<file path="src/rtl/multicycle_control_pkg.sv">
// Shared opcode, ALU-op, state and instruction-class definitions
// for the multi-cycle sequencer.
package multicycle_control_pkg;

  localparam logic [3:0] OP_ADD  = 4'd0;
  localparam logic [3:0] OP_SUB  = 4'd1;
  localparam logic [3:0] OP_AND  = 4'd2;
  localparam logic [3:0] OP_OR   = 4'd3;
  localparam logic [3:0] OP_SLT  = 4'd4;
  localparam logic [3:0] OP_ADDI = 4'd5;
  localparam logic [3:0] OP_LW   = 4'd6;
  localparam logic [3:0] OP_SW   = 4'd7;
  localparam logic [3:0] OP_BEQ  = 4'd8;
  localparam logic [3:0] OP_BNE  = 4'd9;

  localparam logic [2:0] ALU_AND = 3'b000;
  localparam logic [2:0] ALU_OR  = 3'b001;
  localparam logic [2:0] ALU_ADD = 3'b010;
  localparam logic [2:0] ALU_SUB = 3'b110;
  localparam logic [2:0] ALU_SLT = 3'b111;

  typedef enum logic [2:0] {
    S_IDLE,
    S_DECODE,
    S_EXEC,
    S_MEM,
    S_WB
  } state_t;

  typedef enum logic [2:0] {
    C_R,
    C_I,
    C_LOAD,
    C_STORE,
    C_BRANCH,
    C_ILL
  } iclass_t;

  function automatic logic [15:0] sext8(input logic [7:0] v);
    return {{8{v[7]}}, v};
  endfunction

endpackage

</file>
<file path="src/rtl/multicycle_control_decode.sv">
// Combinational opcode decode: ALU op, operand/writeback
// selects, destination select and instruction class.
module multicycle_control_decode
  import multicycle_control_pkg::*;
(
  input  logic [3:0] op,
  output logic [2:0] alu_op,
  output logic       alu_src_imm,
  output logic       wd_sel,
  output logic       dest_rd,
  output iclass_t    cls
);

  always_comb begin
    alu_op      = ALU_AND;
    alu_src_imm = 1'b0;
    wd_sel      = 1'b0;
    dest_rd     = 1'b0;
    cls         = C_ILL;
    unique case (1'b1)
      (op == OP_ADD): begin
        alu_op  = ALU_ADD;
        dest_rd = 1'b1;
        cls     = C_R;
      end
      (op == OP_SUB): begin
        alu_op  = ALU_SUB;
        dest_rd = 1'b1;
        cls     = C_R;
      end
      (op == OP_AND): begin
        alu_op  = ALU_AND;
        dest_rd = 1'b1;
        cls     = C_R;
      end
      (op == OP_OR): begin
        alu_op  = ALU_OR;
        dest_rd = 1'b1;
        cls     = C_R;
      end
      (op == OP_SLT): begin
        alu_op  = ALU_SLT;
        dest_rd = 1'b1;
        cls     = C_R;
      end
      (op == OP_ADDI): begin
        alu_op      = ALU_ADD;
        alu_src_imm = 1'b1;
        cls         = C_I;
      end
      (op == OP_LW): begin
        alu_op      = ALU_ADD;
        alu_src_imm = 1'b1;
        wd_sel      = 1'b1;
        cls         = C_LOAD;
      end
      (op == OP_SW): begin
        alu_op      = ALU_ADD;
        alu_src_imm = 1'b1;
        cls         = C_STORE;
      end
      (op == OP_BEQ),
      (op == OP_BNE): begin
        alu_op = ALU_SUB;
        cls    = C_BRANCH;
      end
      default: ;
    endcase
  end

endmodule

</file>
<file path="src/rtl/multicycle_control.sv">
// Multi-cycle sequencer: latches one instruction and steps the
// register file, ALU and data memory through its phases.
module multicycle_control
  import multicycle_control_pkg::*;
(
  input  logic        clock,
  input  logic        reset_n,
  input  logic [15:0] instr,
  input  logic        instr_valid,
  output logic        instr_ready,
  input  logic        zero,
  input  logic        mem_ack,
  output logic [1:0]  rr1,
  output logic [1:0]  rr2,
  output logic [1:0]  wr,
  output logic        regwrite,
  output logic [2:0]  alu_op,
  output logic        alu_src_imm,
  output logic [15:0] imm,
  output logic        wd_sel,
  output logic        mem_req,
  output logic        mem_we,
  output logic        branch_taken,
  output logic        done,
  output logic        illegal
);

  state_t      state, state_nx;
  logic [15:0] ir;
  logic [2:0]  dec_alu_op;
  logic        dec_src_imm;
  logic        dec_wd_sel;
  logic        dec_dest_rd;
  iclass_t     cls;
  logic        busy;
  logic [1:0]  dest;

  multicycle_control_decode u_dec (
    .op          (ir[15:12]),
    .alu_op      (dec_alu_op),
    .alu_src_imm (dec_src_imm),
    .wd_sel      (dec_wd_sel),
    .dest_rd     (dec_dest_rd),
    .cls         (cls)
  );

  always_ff @(posedge clock or negedge reset_n) begin
    if (!reset_n) begin
      state <= S_IDLE;
      ir    <= '0;
    end else begin
      state <= state_nx;
      if (state == S_IDLE && instr_valid)
        ir <= instr;
    end
  end

  assign busy = (state != S_IDLE);
  assign dest = dec_dest_rd ? ir[7:6] : ir[9:8];

  // Datapath selects are held at zero while idle.
  always_comb begin
    rr1         = busy ? ir[11:10] : 2'd0;
    rr2         = busy ? ir[9:8] : 2'd0;
    wr          = busy ? dest : 2'd0;
    alu_op      = busy ? dec_alu_op : 3'd0;
    alu_src_imm = busy & dec_src_imm;
    wd_sel      = busy & dec_wd_sel;
    imm         = busy ? sext8(ir[7:0]) : 16'd0;
  end

  always_comb begin
    state_nx     = state;
    instr_ready  = 1'b0;
    regwrite     = 1'b0;
    mem_req      = 1'b0;
    mem_we       = 1'b0;
    branch_taken = 1'b0;
    done         = 1'b0;
    illegal      = 1'b0;
    case (state)
      S_IDLE: begin
        instr_ready = 1'b1;
        if (instr_valid)
          state_nx = S_DECODE;
      end
      S_DECODE: begin
        if (cls == C_ILL) begin
          illegal  = 1'b1;
          done     = 1'b1;
          state_nx = S_IDLE;
        end else begin
          state_nx = S_EXEC;
        end
      end
      S_EXEC: begin
        unique case (1'b1)
          (cls == C_LOAD),
          (cls == C_STORE): state_nx = S_MEM;
          (cls == C_BRANCH): begin
            branch_taken = (ir[15:12] == OP_BNE) ? !zero : zero;
            done         = 1'b1;
            state_nx     = S_IDLE;
          end
          default: state_nx = S_WB;
        endcase
      end
      S_MEM: begin
        mem_req = 1'b1;
        mem_we  = (cls == C_STORE);
        if (mem_ack) begin
          if (cls == C_STORE) begin
            done     = 1'b1;
            state_nx = S_IDLE;
          end else begin
            state_nx = S_WB;
          end
        end
      end
      S_WB: begin
        // r0 is hardwired; the cycle still runs to keep timing uniform.
        regwrite = (dest != 2'd0);
        done     = 1'b1;
        state_nx = S_IDLE;
      end
      default: state_nx = S_IDLE;
    endcase
  end

endmodule

</file>
<file path="config.mk">
export PLATFORM = ihp-sg13g2
export DESIGN_NAME = multicycle_control
export DESIGN_NICKNAME = d
export VERILOG_FILES = /design/src/rtl/multicycle_control_pkg.sv /design/src/rtl/multicycle_control_decode.sv /design/src/rtl/multicycle_control.sv
export SDC_FILE = /design/constraint.sdc
export NUM_CORES = 1
export LEC_CHECK = 0
export BUFFER_PORTS_ARGS = -buffer_cell sg13g2_buf_2
export CAP_MARGIN = 20
export CORE_UTILIZATION = 45
export CTS_CLUSTER_DIAMETER = 200
export DETAILED_ROUTE_END_ITERATION = 7
export GPL_TIMING_DRIVEN = 0
export PLACE_DENSITY = 0.76
export SLEW_MARGIN = 10
export SYNTH_ARGS = -nofsm -noshare
export SYNTH_HDL_FRONTEND = slang
export SYNTH_SLANG_ARGS = --single-unit
</file>
<file path="constraint.sdc">
create_clock -name clock -period 1.3 [get_ports clock]
set_input_delay 0.195 -clock clock [delete_from_list [all_inputs] [get_ports clock]]
set_output_delay 0.195 -clock clock [all_outputs]
set_load 0.01 [all_outputs]
</file>
<file path="ihp-sg13g2_excerpts/config.mk">
# Some lines of ihp-sg13g2/config.mk
# A value set with ?= is a default, which the design's own settings replace.
export DONT_USE_CELLS += \
sg13g2_lgcp_1 \
sg13g2_sighold \
sg13g2_slgcp_1 \
sg13g2_dfrbp_2
export IO_PLACER_V ?= Metal2
export IO_PLACER_H ?= Metal3
export MIN_ROUTING_LAYER    ?= Metal2
export MAX_ROUTING_LAYER    ?= Metal5
</file>
<file path="ihp-sg13g2_excerpts/tech.lef">
# Some lines of ihp-sg13g2/lef/sg13g2_tech.lef
LAYER Metal2
  TYPE ROUTING ;
  DIRECTION VERTICAL ;
  PITCH 0.48 ;
  WIDTH 0.20 ;
END Metal2
LAYER Metal3
  TYPE ROUTING ;
  DIRECTION HORIZONTAL ;
  PITCH 0.42 ;
  WIDTH 0.20 ;
END Metal3
LAYER Metal4
  TYPE ROUTING ;
  DIRECTION VERTICAL ;
  PITCH 0.48 ;
  WIDTH 0.20 ;
END Metal4
LAYER Metal5
  TYPE ROUTING ;
  DIRECTION HORIZONTAL ;
  PITCH 0.42 ;
  WIDTH 0.20 ;
END Metal5
# Some lines of ihp-sg13g2/lef/sg13g2_stdcell.lef
SITE CoreSite
  CLASS CORE ;
  SIZE 0.48 BY 3.78 ;
END CoreSite
</file>
<file path="ihp-sg13g2_excerpts/setRC.tcl">
# Some lines of ihp-sg13g2/setRC.tcl
# Resistance in kohm and capacitance in pF, per um of wire. Final timing uses extracted values instead.
set_layer_rc -layer Metal2 -resistance 2.53519E-03 -capacitance 1.69121E-04
set_layer_rc -layer Metal3 -resistance 1.54329E-03 -capacitance 1.82832E-04
set_layer_rc -layer Metal4 -resistance 6.31424E-04 -capacitance 1.66454E-04
set_layer_rc -layer Metal5 -resistance 6.84051E-04 -capacitance 8.57431E-05
set_wire_rc -signal -resistance 2.07259E-03 -capacitance 1.73072E-04
set_wire_rc -clock -resistance 2.48603E-03 -capacitance 1.44812E-04
</file>
<file path="ihp-sg13g2_excerpts/cells.lib">
/* Excerpt of the cell library that the flow read, with its values unchanged. It holds, for a
   selection of cell families, the type with the most instances after synthesis of the first run.
   Some cells of the worst setup path after synthesis of the first run are included. Some of that
   path's arcs have their delay table, in full. Other cells, attributes and tables are omitted. */
/* ihp-sg13g2/lib/sg13g2_stdcell_typ_1p20V_25C.lib */
library (sg13g2_stdcell_typ_1p20V_25C) {
  delay_model : table_lookup;
  capacitive_load_unit (1,pf);
  leakage_power_unit : "1pW";
  time_unit : "1ns";
  voltage_unit : "1V";
  nom_temperature : 25;
  nom_voltage : 1.2;
  operating_conditions (sg13g2_stdcell_typ_1p20V_25C) {
    process : 1;
    temperature : 25;
    voltage : 1.2;
  }
  lu_table_template (TIMING_DELAY_7x7ds1) {
    variable_1 : input_net_transition;
    variable_2 : total_output_net_capacitance;
  }
  cell (sg13g2_buf_1) {
    area : 7.2576;
    pin (X) {
      direction : "output";
      function : "A";
      timing () {
        related_pin : "A";
        timing_sense : positive_unate;
        timing_type : combinational;
        cell_rise (TIMING_DELAY_7x7ds1) {
          index_1 ("0.0186, 0.0966, 0.174, 0.3294, 0.6408, 1.263, 2.5074");
          index_2 ("0.001, 0.0234, 0.039, 0.0648, 0.108, 0.18, 0.3");
          values ( \
            "0.0497009, 0.115315, 0.158891, 0.230819, 0.350969, 0.551218, 0.884669", \
            "0.0829743, 0.149228, 0.192875, 0.26469, 0.385024, 0.585176, 0.91895", \
            "0.103788, 0.170779, 0.214343, 0.286279, 0.406452, 0.606907, 0.940268", \
            "0.132908, 0.202704, 0.246186, 0.317797, 0.437829, 0.63809, 0.971759", \
            "0.172056, 0.249008, 0.292117, 0.363637, 0.483223, 0.683356, 1.01661", \
            "0.224761, 0.315172, 0.358203, 0.429152, 0.5489, 0.747993, 1.08054", \
            "0.295565, 0.406667, 0.45348, 0.525325, 0.64542, 0.845755, 1.1786" \
          );
        }
      }
    }
    pin (A) {
      direction : "input";
      capacitance : 0.00226339;
    }
  }
  cell (sg13g2_dfrbpq_1) {
    area : 48.9888;
    cell_leakage_power : 510.516;
    pin (Q) {
      direction : "output";
      function : "IQ";
    }
    pin (CLK) {
      direction : "input";
      capacitance : 0.00276968;
    }
    pin (D) {
      direction : "input";
      capacitance : 0.00141962;
    }
    pin (RESET_B) {
      direction : "input";
      capacitance : 0.00508666;
    }
    ff (IQ,IQN) {
      clear : "RESET_B'";
      clocked_on : "CLK";
      next_state : "D";
    }
  }
  cell (sg13g2_mux2_1) {
    area : 18.144;
    cell_leakage_power : 246.339;
    pin (X) {
      direction : "output";
      function : "(!S*A0)+(S*A1)";
    }
    pin (A0) {
      direction : "input";
      capacitance : 0.00278055;
    }
    pin (A1) {
      direction : "input";
      capacitance : 0.00288461;
    }
    pin (S) {
      direction : "input";
      capacitance : 0.00505031;
    }
  }
  cell (sg13g2_nor2b_1) {
    area : 9.072;
    cell_leakage_power : 130.258;
    pin (Y) {
      direction : "output";
      function : "!(A+!B_N)";
    }
    pin (A) {
      direction : "input";
      capacitance : 0.00292348;
    }
    pin (B_N) {
      direction : "input";
      capacitance : 0.00226593;
    }
  }
  cell (sg13g2_nor4_1) {
    area : 10.8864;
    pin (Y) {
      direction : "output";
      function : "!(A+B+C+D)";
      timing () {
        related_pin : "D";
        timing_sense : negative_unate;
        timing_type : combinational;
        cell_rise (TIMING_DELAY_7x7ds1) {
          index_1 ("0.0186, 0.0966, 0.174, 0.3294, 0.6408, 1.263, 2.5074");
          index_2 ("0.001, 0.0234, 0.039, 0.0648, 0.108, 0.18, 0.3");
          values ( \
            "0.0712824, 0.340684, 0.524092, 0.827121, 1.33399, 2.17858, 3.58569", \
            "0.0957404, 0.36616, 0.550425, 0.854404, 1.36177, 2.2068, 3.61504", \
            "0.114737, 0.393262, 0.577371, 0.881373, 1.38924, 2.23396, 3.64324", \
            "0.142229, 0.450934, 0.636209, 0.939482, 1.44672, 2.29249, 3.70033", \
            "0.181979, 0.553765, 0.752806, 1.06226, 1.56895, 2.41377, 3.82111", \
            "0.239627, 0.705366, 0.941185, 1.28362, 1.81035, 2.65385, 4.05714", \
            "0.326447, 0.919395, 1.21411, 1.62979, 2.23262, 3.13332, 4.55137" \
          );
        }
      }
    }
    pin (A) {
      direction : "input";
      capacitance : 0.00298675;
    }
    pin (B) {
      direction : "input";
      capacitance : 0.003003;
    }
    pin (C) {
      direction : "input";
      capacitance : 0.00297233;
    }
    pin (D) {
      direction : "input";
      capacitance : 0.00283259;
    }
  }
  cell (sg13g2_o21ai_1) {
    area : 9.072;
    pin (Y) {
      direction : "output";
      function : "!((A1+A2)*B1)";
      timing () {
        related_pin : "A1";
        timing_sense : negative_unate;
        timing_type : combinational;
        cell_fall (TIMING_DELAY_7x7ds1) {
          index_1 ("0.0186, 0.0966, 0.174, 0.3294, 0.6408, 1.263, 2.5074");
          index_2 ("0.001, 0.0234, 0.039, 0.0648, 0.108, 0.18, 0.3");
          values ( \
            "0.0463427, 0.141384, 0.206096, 0.312835, 0.491527, 0.788969, 1.28459", \
            "0.0732122, 0.176555, 0.241735, 0.348663, 0.527427, 0.824863, 1.32033", \
            "0.089886, 0.206298, 0.274053, 0.382101, 0.560917, 0.858647, 1.35448", \
            "0.11147, 0.254549, 0.329951, 0.444608, 0.626838, 0.925009, 1.42063", \
            "0.137592, 0.328458, 0.419869, 0.550991, 0.749079, 1.05726, 1.55546", \
            "0.166737, 0.433131, 0.552685, 0.716619, 0.949946, 1.29328, 1.81636", \
            "0.199399, 0.565233, 0.732938, 0.954609, 1.25187, 1.66783, 2.264" \
          );
        }
      }
    }
    pin (A1) {
      direction : "input";
      capacitance : 0.00337155;
    }
    pin (A2) {
      direction : "input";
      capacitance : 0.0033406;
    }
    pin (B1) {
      direction : "input";
      capacitance : 0.00320963;
    }
  }
}
</file>
## Use of the excerpt's cells after synthesis of the first run

Instances and area:

| cell | number | area (um^2) |
|---|---|---|
| dfrbpq_1 | 19 | 930.8 |
| mux2_1 | 18 | 326.6 |
| nor2b_1 | 14 | 127.0 |
| buf_1 | 11 | 79.8 |
| nor4_1 | 3 | 32.7 |
| o21ai_1 | 3 | 27.2 |
| types not in the excerpt (17) | 43 | 420.9 |
| all cells | 111 | 1,945.0 |

## Cell delays on the worst setup path before layout of the first run

No wires, ideal clock.

- Path kind: flip-flop to output port
- Launch clock arrival: 0.0000 ns

Arc by arc:

| cell | timing arc | transitions | slew at the input (ns) | fanout | load capacitance (pF) | arc delay (ns) |
|---|---|---|---|---|---|---|
| dfrbpq_1 | CLK->Q | rise->rise | 0.0000 | 1 | 0.0023 | 0.1511 |
| buf_1 | A->X | rise->rise | 0.0221 | 9 | 0.0305 | 0.1367 |
| o21ai_1 | A1->Y | rise->fall | 0.1324 | 2 | 0.0056 | 0.1036 |
| nor4_1 | D->Y | fall->rise | 0.0645 | 2 | 0.0126 | 0.2256 |
| or3_1 | A->X | rise->rise | 0.2702 | 1 | 0.0100 | 0.1869 |

- Data arrival time: 0.8039 ns
- Data required time: 1.1050 ns
- Setup slack: 0.3011 ns

==> run metrics, run 1 <==
Area Overhead vs Synth 43.6%; status finished, final reports clean; hold path cells 2; tap cells 0; max_cap viols 0; Tcrit/Tclk final 95.9%; fin nets 216; Min-Delay Path Class in -> reg; Post-Synthesis Net Count 132; initial antenna violation count 0; total grt overflow 0; Num Clock Sinks 19; crit path kind reg -> out; Die W 101 um; fin. max-slew vios 0; worst slew pin tran 0.232 ns; detailed placement HPWL 3630 um; I/O Pins 55; Initial DRT Pass Iterations 4; clock transition at the registers of the reported paths 0.07 ns; max-fanout violation count 0; Min Clock Period, post-route 1.25 ns; Total Routed Length 4880 um; ANT nets after route 0; first-pass GRT wire length 7110 um; final hold violation count 0; Max-slew headroom 90.7%; IO Port Bufs 54; # DRC 0; CTS tree done; share of layout cells above drive strength 1 42.3%; pin count of the biggest net entering global routing 9; pwr/cell area 1260 mW/mm^2; Worst-Skew Late Latency 0.20 ns; cell row count 17; #FFs+latches synth 19; Setup Skew 0.0127 ns; H-tree level count 2; clk buf depth 2; YS warnings 1; Placed Cells incl. Taps 175; Worst Reg-to-Reg Cells 8; CTS Buf Count 5; Netlist cell types 23; die height 101 um; Worst EP required 1.11 ns; Initial Utilization 46.4%; CP Capture Type output pin; # setup viols final 0; cell area after synthesis 0.00195 mm^2; drt wl/cell 25.1 um; GRT Util Overall 6.71%; Max Freq 802 MHz; Leak Pwr 109 nW; clk root buf buf_2; crit start category register; maximum vdd drop 18.7 mV; Arr. time, crit path 1.05 ns; vias in the first global route 1,097; fin util 66.6%; Layout Cells excl Fill 194; ant diodes 0; iteration-0 DRC count of the detailed router 119; crit-path max FO 8; via density per instance 5.47; Cells after Synth 111; via count 1,062; GPL Wtd Cong 0.525; hold_ws 0.183 ns; RSZ-0062 raised after global routing yes; hold-fix buffers at CTS 0; commonest non-fill, non-tap cells in the layout buf_2 (63), buf_1 (24), mux2_1 (18); Mean Syn Cell Area 17.5 um^2; commonest non-fill, non-tap cell in the layout buf_2; Core ar. 0.00419 mm^2; Die Area 0.0101 mm^2; Seq/Total Area, Yosys 47.9%
## worst max-delay path, stage by stage, from the launching register on
cell      delay, ns
dfrbpq_2       0.21
buf_8          0.08
nor3_2         0.12
buf_8          0.11
nor2b_2        0.05
buf_8          0.09
mux2_1         0.11
buf_2          0.09
## power breakdown
group | switching (mW) | internal (mW) | total (mW)
clock | 0.128 | 0.0789 | 0.207
combinational | 0.845 | 1.14 | 1.98
sequential | 0.146 | 1.19 | 1.34
## metal layers
layer   vias to the layer above  track usage [%]  wire [um]
Metal1                      548                -          -
Metal2                      494             17.5       2650
Metal3                       20             10.1       2070
Metal4                        0            0.199        165
Metal5                        -                0          0
## logic make-up (layout without fill, tap and decap cells)
kind of cell,after synthesis,after routing,synth area share [%]
AND/OR/NAND/NOR,47,47,21.9
AO/OA/AOI/OAI,7,7,3.54
flip-flops,19,19,47.9
multiplexers,18,18,16.8
XOR/XNOR,2,2,1.49
buffers and inverters,18,101,8.40
## cells in the mapped netlist
| master | n | area (um^2) |
|---|---|---|
| nor2b_1 | 14 | 127 |
| xor2_1 | 1 | 14.5 |
| nand3_1 | 4 | 36.3 |
| nor2_1 | 5 | 36.3 |
| xnor2_1 | 1 | 14.5 |
| o21ai_1 | 3 | 27.2 |
| nand2_1 | 6 | 43.5 |
| nand2b_1 | 4 | 36.3 |
| and2_1 | 1 | 9.07 |
| a21oi_1 | 3 | 27.2 |
| or3_1 | 1 | 12.7 |
| nand3b_1 | 1 | 12.7 |
| nor3_2 | 1 | 16.3 |
| buf_4 | 1 | 14.5 |
| nor4_1 | 3 | 32.7 |
| buf_8 | 2 | 47.2 |
| nor3_1 | 6 | 54.4 |
| dfrbpq_1 | 19 | 931 |
| mux2_1 | 18 | 327 |
| a221oi_1 | 1 | 14.5 |
| buf_1 | 11 | 79.8 |
| or2_1 | 1 | 9.07 |
| inv_1 | 4 | 21.8 |
## sequential cells by signal, summed over array words and instances, names as in the netlist
signal,cells
ir,16
state,3
## per-stage QoR
step	worst slack, ns	total power, mW	setup TNS, ns	cell area, um^2
final	0.0539	3.53	0	2790
after global routing	-0.00806	3.73	-0.0106	2790
after CTS	0.00738	3.34	0	2690
after detailed placement	-0.157	2.94	-1.47	2510
after global placement	0.160	2.84	0	2430
after floorplan	0.301	2.28	0	1950
## final cells by class
cell class,count,area (um^2)
Clock buffer,5,45.4
Timing Repair Buffer,80,798
Fill cell,209,1400
Clock inverter,1,5.44
Buffer,11,105
Sequential cell,19,940
Inverter,4,21.8
Multi-Input combinational cell,74,876
## worst paths after layout
path	start	endpoint	slack, ns
worst max-delay path	state[0]	wr[1]	0.05
worst min-delay path	instr[7]	ir[7]	0.18
worst max register to register	state[0]	ir[0]	0.12
worst min register to register	ir[11]	ir[11]	0.32
max in group asynchronous	reset_n	ir[5]	0.67
min in group asynchronous	reset_n	state[2]	0.32
## timing repair
| item | 4_1_cts | 5_1_grt |
|---|---|---|
| pin swaps | 4 | 3 |
| setup buffers | 6 | 10 |
| setup endpoints to repair | 33 | 27 |
| cloned | 0 | 0 |
| gates resized for setup | 18 | 14 |
(Power assumes the default switching activity.)
==> run 2: changes to the inputs <==
--- a/config.mk
+++ b/config.mk
@@ -7,6 +7,7 @@
 export LEC_CHECK = 0
 export BUFFER_PORTS_ARGS = -buffer_cell sg13g2_buf_2
 export CAP_MARGIN = 20
+export CORE_MARGIN = 17
 export CORE_UTILIZATION = 45
 export CTS_CLUSTER_DIAMETER = 200
 export DETAILED_ROUTE_END_ITERATION = 7
==> constraint.sdc (replaced) <==
create_clock -name clock -period 1.5 [get_ports clock]
set_input_delay 0.225 -clock clock [delete_from_list [all_inputs] [get_ports clock]]
set_output_delay 0.225 -clock clock [all_outputs]
set_load 0.01 [all_outputs]
==> run metrics, run 2 (synthesis results as in run 1) <==
Setup Skew 0.0109 ns (-0.00183 ns); Tcrit/Tclk final 95.0%; max FFs per register 16 (unchanged); # setup viols final 0 (unchanged); via count 989 (-6.9%); Final TNS setup 0 ns (unchanged); crit start category register; tap cells 0 (unchanged); CTS Buf Count 5 (unchanged); Max-slew headroom 91.6% (+0.82 points); top flop regs ir x16, state x3; fin nets 209 (-3.2%); GPL Wtd Cong 0.503 (-4.2%); clock transition at the registers of the reported paths 0.07 ns (about the same); commonest non-fill, non-tap cell in the layout buf_2; final hold violation count 0 (unchanged); max_cap viols 0 (unchanged); Arr. time, crit path 1.20 ns (+0.15 ns); maximum vdd drop 5.35 mV (-71%); fin. max-slew vios 0 (unchanged); worst slew pin tran 0.212 ns (-0.0206 ns); WL Metal3 1910 um (-7.7%); Core ar. 0.00395 mm^2 (-5.9%); share of layout cells above drive strength 1 37.4% (-4.8 points); cell row count 16 (-1); Total Routed Length 4570 um (-6.4%); Min-Delay Path Class in -> reg; CP Capture Type output pin; Reg-to-Reg Start state[0]; Initial DRT Pass Iterations 4 (unchanged); Die W 99.7 um (-0.99%); drt wl/cell 24.4 um (-2.9%); crit path kind reg -> out; IO Port Bufs 54 (unchanged); first-pass GRT wire length 6470 um (-9.0%); Metal2 wire length 2610 um (-1.4%); H-tree level count 2 (unchanged); hold path endpoint ir[4]; R2R Path End ir[10]; placed cell area 0.00251 mm^2 (unchanged); Num Clock Sinks 19 (unchanged); Area Overhead vs Synth 35.9%; total grt overflow 0 (unchanged); detailed placement HPWL 3640 um (+0.46%); I/O Pins 55 (unchanged); die height 99.7 um (-0.99%); Min Clock Period, post-route 1.42 ns; pin count of the biggest net entering global routing 9 (unchanged); commonest non-fill, non-tap cells in the layout buf_2 (62), buf_1 (21), dfrbpq_1 (19); Worst Reg-to-Reg Cells 10 (+2); post-route cell area 0.00264 mm^2 (-5.3%); hold-fix buffers at CTS 0 (unchanged); # DRC 0 (unchanged); Most flops, register ir; ant diodes 0 (unchanged); via density per instance 5.29 (-3.4%); status finished, final reports clean; max-fanout violation count 0 (unchanged); Hold Startpoint instr[4]; Worst-Skew Late Latency 0.20 ns (about the same); iteration-0 DRC count of the detailed router 45 (-62%); ANT nets after route 0 (unchanged); Worst EP required 1.27 ns (+0.16 ns); Initial Utilization 49.3% (+2.9 points); GRT Util Overall 6.11% (-0.59 points); Max Freq 702 MHz; pwr/cell area 1070 mW/mm^2 (-15%); Fillers 208 (-0.48%); Leak Pwr 97.9 nW (-9.8%); crit-path max FO 8 (unchanged); vias in the first global route 988 (-9.9%); hold path cells 2 (unchanged); Die Area 0.00995 mm^2 (-2.0%); clk root buf buf_2; initial antenna violation count 0 (unchanged); CTS tree done; wire length on Metal4 50 um (-70%); clk buf depth 2 (unchanged); Worst R2R Setup Slack 0.11 ns (about the same)
[run 2: cell types whose count changed in the layout (fill, tap and decap cells not counted), moves of 2 or more]
| cell | before | now |
|---|---|---|
| buf_1 | 24 | 21 |
| buf_4 | 1 | 3 |
| dfrbpq_2 | 5 | 0 |
| buf_8 | 8 | 3 |
| nor2b_1 | 12 | 14 |
| nor2b_2 | 2 | 0 |
| dfrbpq_1 | 14 | 19 |
[run 2: critical path, cell delays in order, from the launching register on]
cell and delay (ns):
dfrbpq_1 0.20, buf_8 0.08, buf_4 0.09, nor3_2 0.15, buf_8 0.13, nor2b_1 0.05
buf_2 0.11, mux2_1 0.12, buf_2 0.09
[run 2: cell type report]
class / instances / area (um^2) / share of cell area [%]
Sequential cell: 19 / 931 / 35.2
Clock buffer: 5 / 45.4 / 1.72
Inverter: 4 / 21.8 / 0.824
Timing Repair Buffer: 70 / 642 / 24.3
Multi-Input combinational cell: 74 / 856 / 32.4
Buffer: 14 / 142 / 5.35
Clock inverter: 1 / 5.44 / 0.206
[run 2: per-layer routing]
metal   share of wire, %  up-vias  track usage [%]
Metal4               1.1        0                0
Metal5                 0        -                0
Metal1                 -      534                -
Metal2                57      439             15.9
Metal3                42       16             9.35
[run 2: worst max-delay path by stage]
stage,from,end,slack (ns),depth (start not counted)
after floorplan,ir[14],done,0.47,4
after global placement,state[0],wr[1],0.32,5
after detailed placement,state[0],alu_op[2],0.08,8
after CTS,state[0],wr[1],0.04,8
after global routing,state[0],wr[1],-0.0006,8
final,state[0],wr[1],0.08,8
[run 2: stage by stage]
stage	cells	util, %	hold slack, ns	setup slack (ns)	power (mW)
2_1_floorplan	111	-	0.297	0.471	1.97
3_3_place_gp	165	61.7	0.307	0.325	2.46
3_5_place_dp	175	63.5	0.307	0.0766	2.55
4_1_cts	182	65.3	0.208	0.0428	2.76
5_1_grt	187	67.0	0.193	-0.000631	3.00
6_report	187	67.0	0.211	0.0750	2.83
[run 2: report_power, final]
group | internal, mW | switching, mW | total (mW)
logic | 0.837 | 0.683 | 1.52
registers | 1.02 | 0.112 | 1.13
clock network | 0.0685 | 0.115 | 0.184
total | 1.92 | 0.911 | 2.83
[run 2: repair_timing]
action                     CTS  global route
setup endpoints to repair   16            12
setup buffers                1             5
pin swaps                    1             2
resized for setup            4             7
==> run 3: changes to the inputs <==
--- a/config.mk
+++ b/config.mk
@@ -7,12 +7,12 @@
 export LEC_CHECK = 0
 export BUFFER_PORTS_ARGS = -buffer_cell sg13g2_buf_2
 export CAP_MARGIN = 20
-export CORE_MARGIN = 17
-export CORE_UTILIZATION = 45
+export CORE_AREA = 17 17 80 83
 export CTS_CLUSTER_DIAMETER = 200
 export DETAILED_ROUTE_END_ITERATION = 7
+export DIE_AREA = 0 0 97 100
 export GPL_TIMING_DRIVEN = 0
-export PLACE_DENSITY = 0.76
+export PLACE_DENSITY = 0.83
 export SLEW_MARGIN = 10
 export SYNTH_ARGS = -nofsm -noshare
 export SYNTH_HDL_FRONTEND = slang
==> run metrics, run 3 (synthesis results as in run 1) <==
Arr. time, crit path 1.14 ns (-0.06 ns); H-tree level count 2 (unchanged); crit start category register; clk root buf buf_2; pin count of the biggest net entering global routing 9 (unchanged); Hold Startpoint instr[13]; Worst EP required 1.27 ns (about the same); wire length on Metal4 163 um (+230%); Leak Pwr 90.1 nW (-8.0%); crit-path cells nor3_2 > buf_2 > nor2b_1 > buf_1 > mux2_1 > buf_2; Worst Reg-to-Reg Cells 7 (-3); crit path kind reg -> out; combinational share of power 52.9% (-0.7 points); clk buf depth 2 (unchanged); Setup Skew 0.00569 ns (-0.00516 ns); CP most frequent cell buf_2; hold path endpoint ir[13]; maximum vdd drop 8.76 mV (+64%); tap cells 0 (unchanged); max-fanout violation count 0 (unchanged); # DRC 0 (unchanged); crit-path max FO 8 (unchanged); Min Clock Period, post-route 1.37 ns (-0.0576 ns); die height 100 um (+0.26%); ANT nets after route 0 (unchanged); initial antenna violation count 0 (unchanged); CP peak stage delay 0.25 ns (+0.05 ns); detailed placement HPWL 3670 um (+0.80%); part of the power in the clock network 6.3% (-0.2 points); fin nets 209 (unchanged); R2R Path End ir[10]; Switching Power 902 uW (-0.98%); Tcrit/Tclk final 91.2% (-3.8 points); Max Freq 731 MHz (+4.2%); total grt overflow 0 (unchanged); IO Port Bufs 54 (unchanged); Min-Delay Path Class in -> reg; fin util 69.9% (+2.9 points); hold path cells 2 (unchanged); Core ar. 0.00377 mm^2 (-4.4%); GPL Wtd Cong 0.526 (+4.6%); placed cell area 0.00251 mm^2 (unchanged); setup ws final 0.133 ns (+0.0576 ns); final hold violation count 0 (unchanged); via density per instance 5.29 (unchanged); via count 989 (unchanged); clock transition at the registers of the reported paths 0.06 ns (about the same); Reg-to-Reg Start state[2]; ant diodes 0 (unchanged); commonest non-fill, non-tap cell in the layout buf_2; Top Metal Used Metal5; dpl ws 0.177 ns (+0.0999 ns); Flop pwr share 40.8% (+0.9 points); post-route cell area 0.00264 mm^2 (-0.27%); Layout Cells excl Fill 187 (unchanged); max FFs per register 16 (unchanged); CTS tree done; Area Overhead vs Synth 35.5%; status finished, final reports clean; # setup viols final 0 (unchanged); Die W 97 um (-2.8%); cell row count 16 (unchanged); pwr/cell area 1060 mW/mm^2 (-1.5%); CTS Buf Count 5 (unchanged); drt wl/cell 24.5 um (+0.26%); vias in the first global route 1,033 (+4.6%); Total Routed Length 4580 um (+0.26%); WL Metal3 1920 um (+0.58%); Placed Cells incl. Taps 175 (unchanged); share of layout cells above drive strength 1 36.9% (-0.53 points); Initial Utilization 51.5% (+2.3 points); Switching Fraction 32.4% (+0.27 points); Num Clock Sinks 19 (unchanged); Worst-Skew Late Latency 0.20 ns (about the same); GRT Util Overall 6.88% (+0.76 points); Max-slew headroom 91.4% (-0.19 points); CP Capture Type output pin; Most flops, register ir; iteration-0 DRC count of the detailed router 57 (+27%); first-pass GRT wire length 6880 um (+6.4%); Worst R2R Setup Slack 0.23 ns (+0.12 ns); Tot Pwr 2.78 mW (-1.8%); Power Internal 1.88 mW (-2.2%); Die Area 0.00970 mm^2 (-2.5%); worst slew pin tran 0.217 ns (+0.00476 ns); hold-fix buffers at CTS 0 (unchanged); top flop regs ir x16, state x3; crit path max-delay cell type dfrbpq_1; Initial DRT Pass Iterations 4 (unchanged); I/O Pins 55 (unchanged); Metal2 wire length 2490 um (-4.6%); max_cap viols 0 (unchanged); commonest non-fill, non-tap cells in the layout buf_2 (62), buf_1 (23), dfrbpq_1 (19); fin. max-slew vios 0 (unchanged)
[run 3: cell types whose count changed in the layout (fill, tap and decap cells not counted)]
cell      change
nor4_1        -2
buf_4         -1
nor4_2        +2
buf_1         +2
buf_8         -1
nand2b_2      -1
nand2b_1      +1
[run 3: area by class of cell]
type | instances | area (um^2)
Multi-Input combinational cell | 74 | 873
Timing Repair Buffer | 70 | 619
Buffer | 14 | 142
Inverter | 4 | 21.8
Fill cell | 182 | 1140
Clock buffer | 5 | 45.4
Clock inverter | 1 | 5.44
Sequential cell | 19 | 931
[run 3: timing repair]
action,CTS,global route
pin swaps,0,1
setup buffers,1,5
endpoints found under the hold margin,0,0
gates resized for setup,0,7
setup endpoints to repair,1,13
[run 3: worst max-delay path by stage]
stage / from / endpoint / slack (ns) / cells after the start
2_1_floorplan: ir[14] / done / 0.47 / 4
4_1_cts: ir[14] / done / 0.01 / 7
6_report: state[2] / wr[1] / 0.13 / 6
3_5_place_dp: state[0] / ir[10] / 0.18 / 8
5_1_grt: ir[14] / done / -0.003 / 7
3_3_place_gp: state[0] / wr[1] / 0.32 / 5
[run 3: through the flow]
| stage | setup TNS [ns] | hold slack, ns |
|---|---|---|
| finish | 0 | 0.216 |
| global route | -0.00340 | 0.179 |
| CTS | 0 | 0.208 |
| detailed placement | 0 | 0.310 |
| global placement | 0 | 0.307 |
| floorplan | 0 | 0.297 |
[run 3: critical path, delay by kind of cell (launching register included)]
| kind | cells | cell delay (ns) |
|---|---|---|
| buffers and inverters | 3 | 0.37 |
| flip-flops | 1 | 0.25 |
| AND/OR/NAND/NOR | 2 | 0.20 |
| multiplexers | 1 | 0.14 |
[run 3: power by group through the flow]
stage	clock network, mW	logic, mW	registers (mW)
detailed placement	0	1.42	1.14
finish	0.175	1.47	1.14
global placement	0	1.32	1.14
floorplan	0	0.866	1.11
global route	0.201	1.60	1.16
CTS	0.178	1.42	1.14
[run 3: routing by layer]
| layer | vias to the layer above | track usage (%) |
|---|---|---|
| Metal1 | 532 | - |
| Metal2 | 432 | 18.8 |
| Metal3 | 23 | 10.1 |
| Metal4 | 2 | 0 |
| Metal5 | - | 0 |
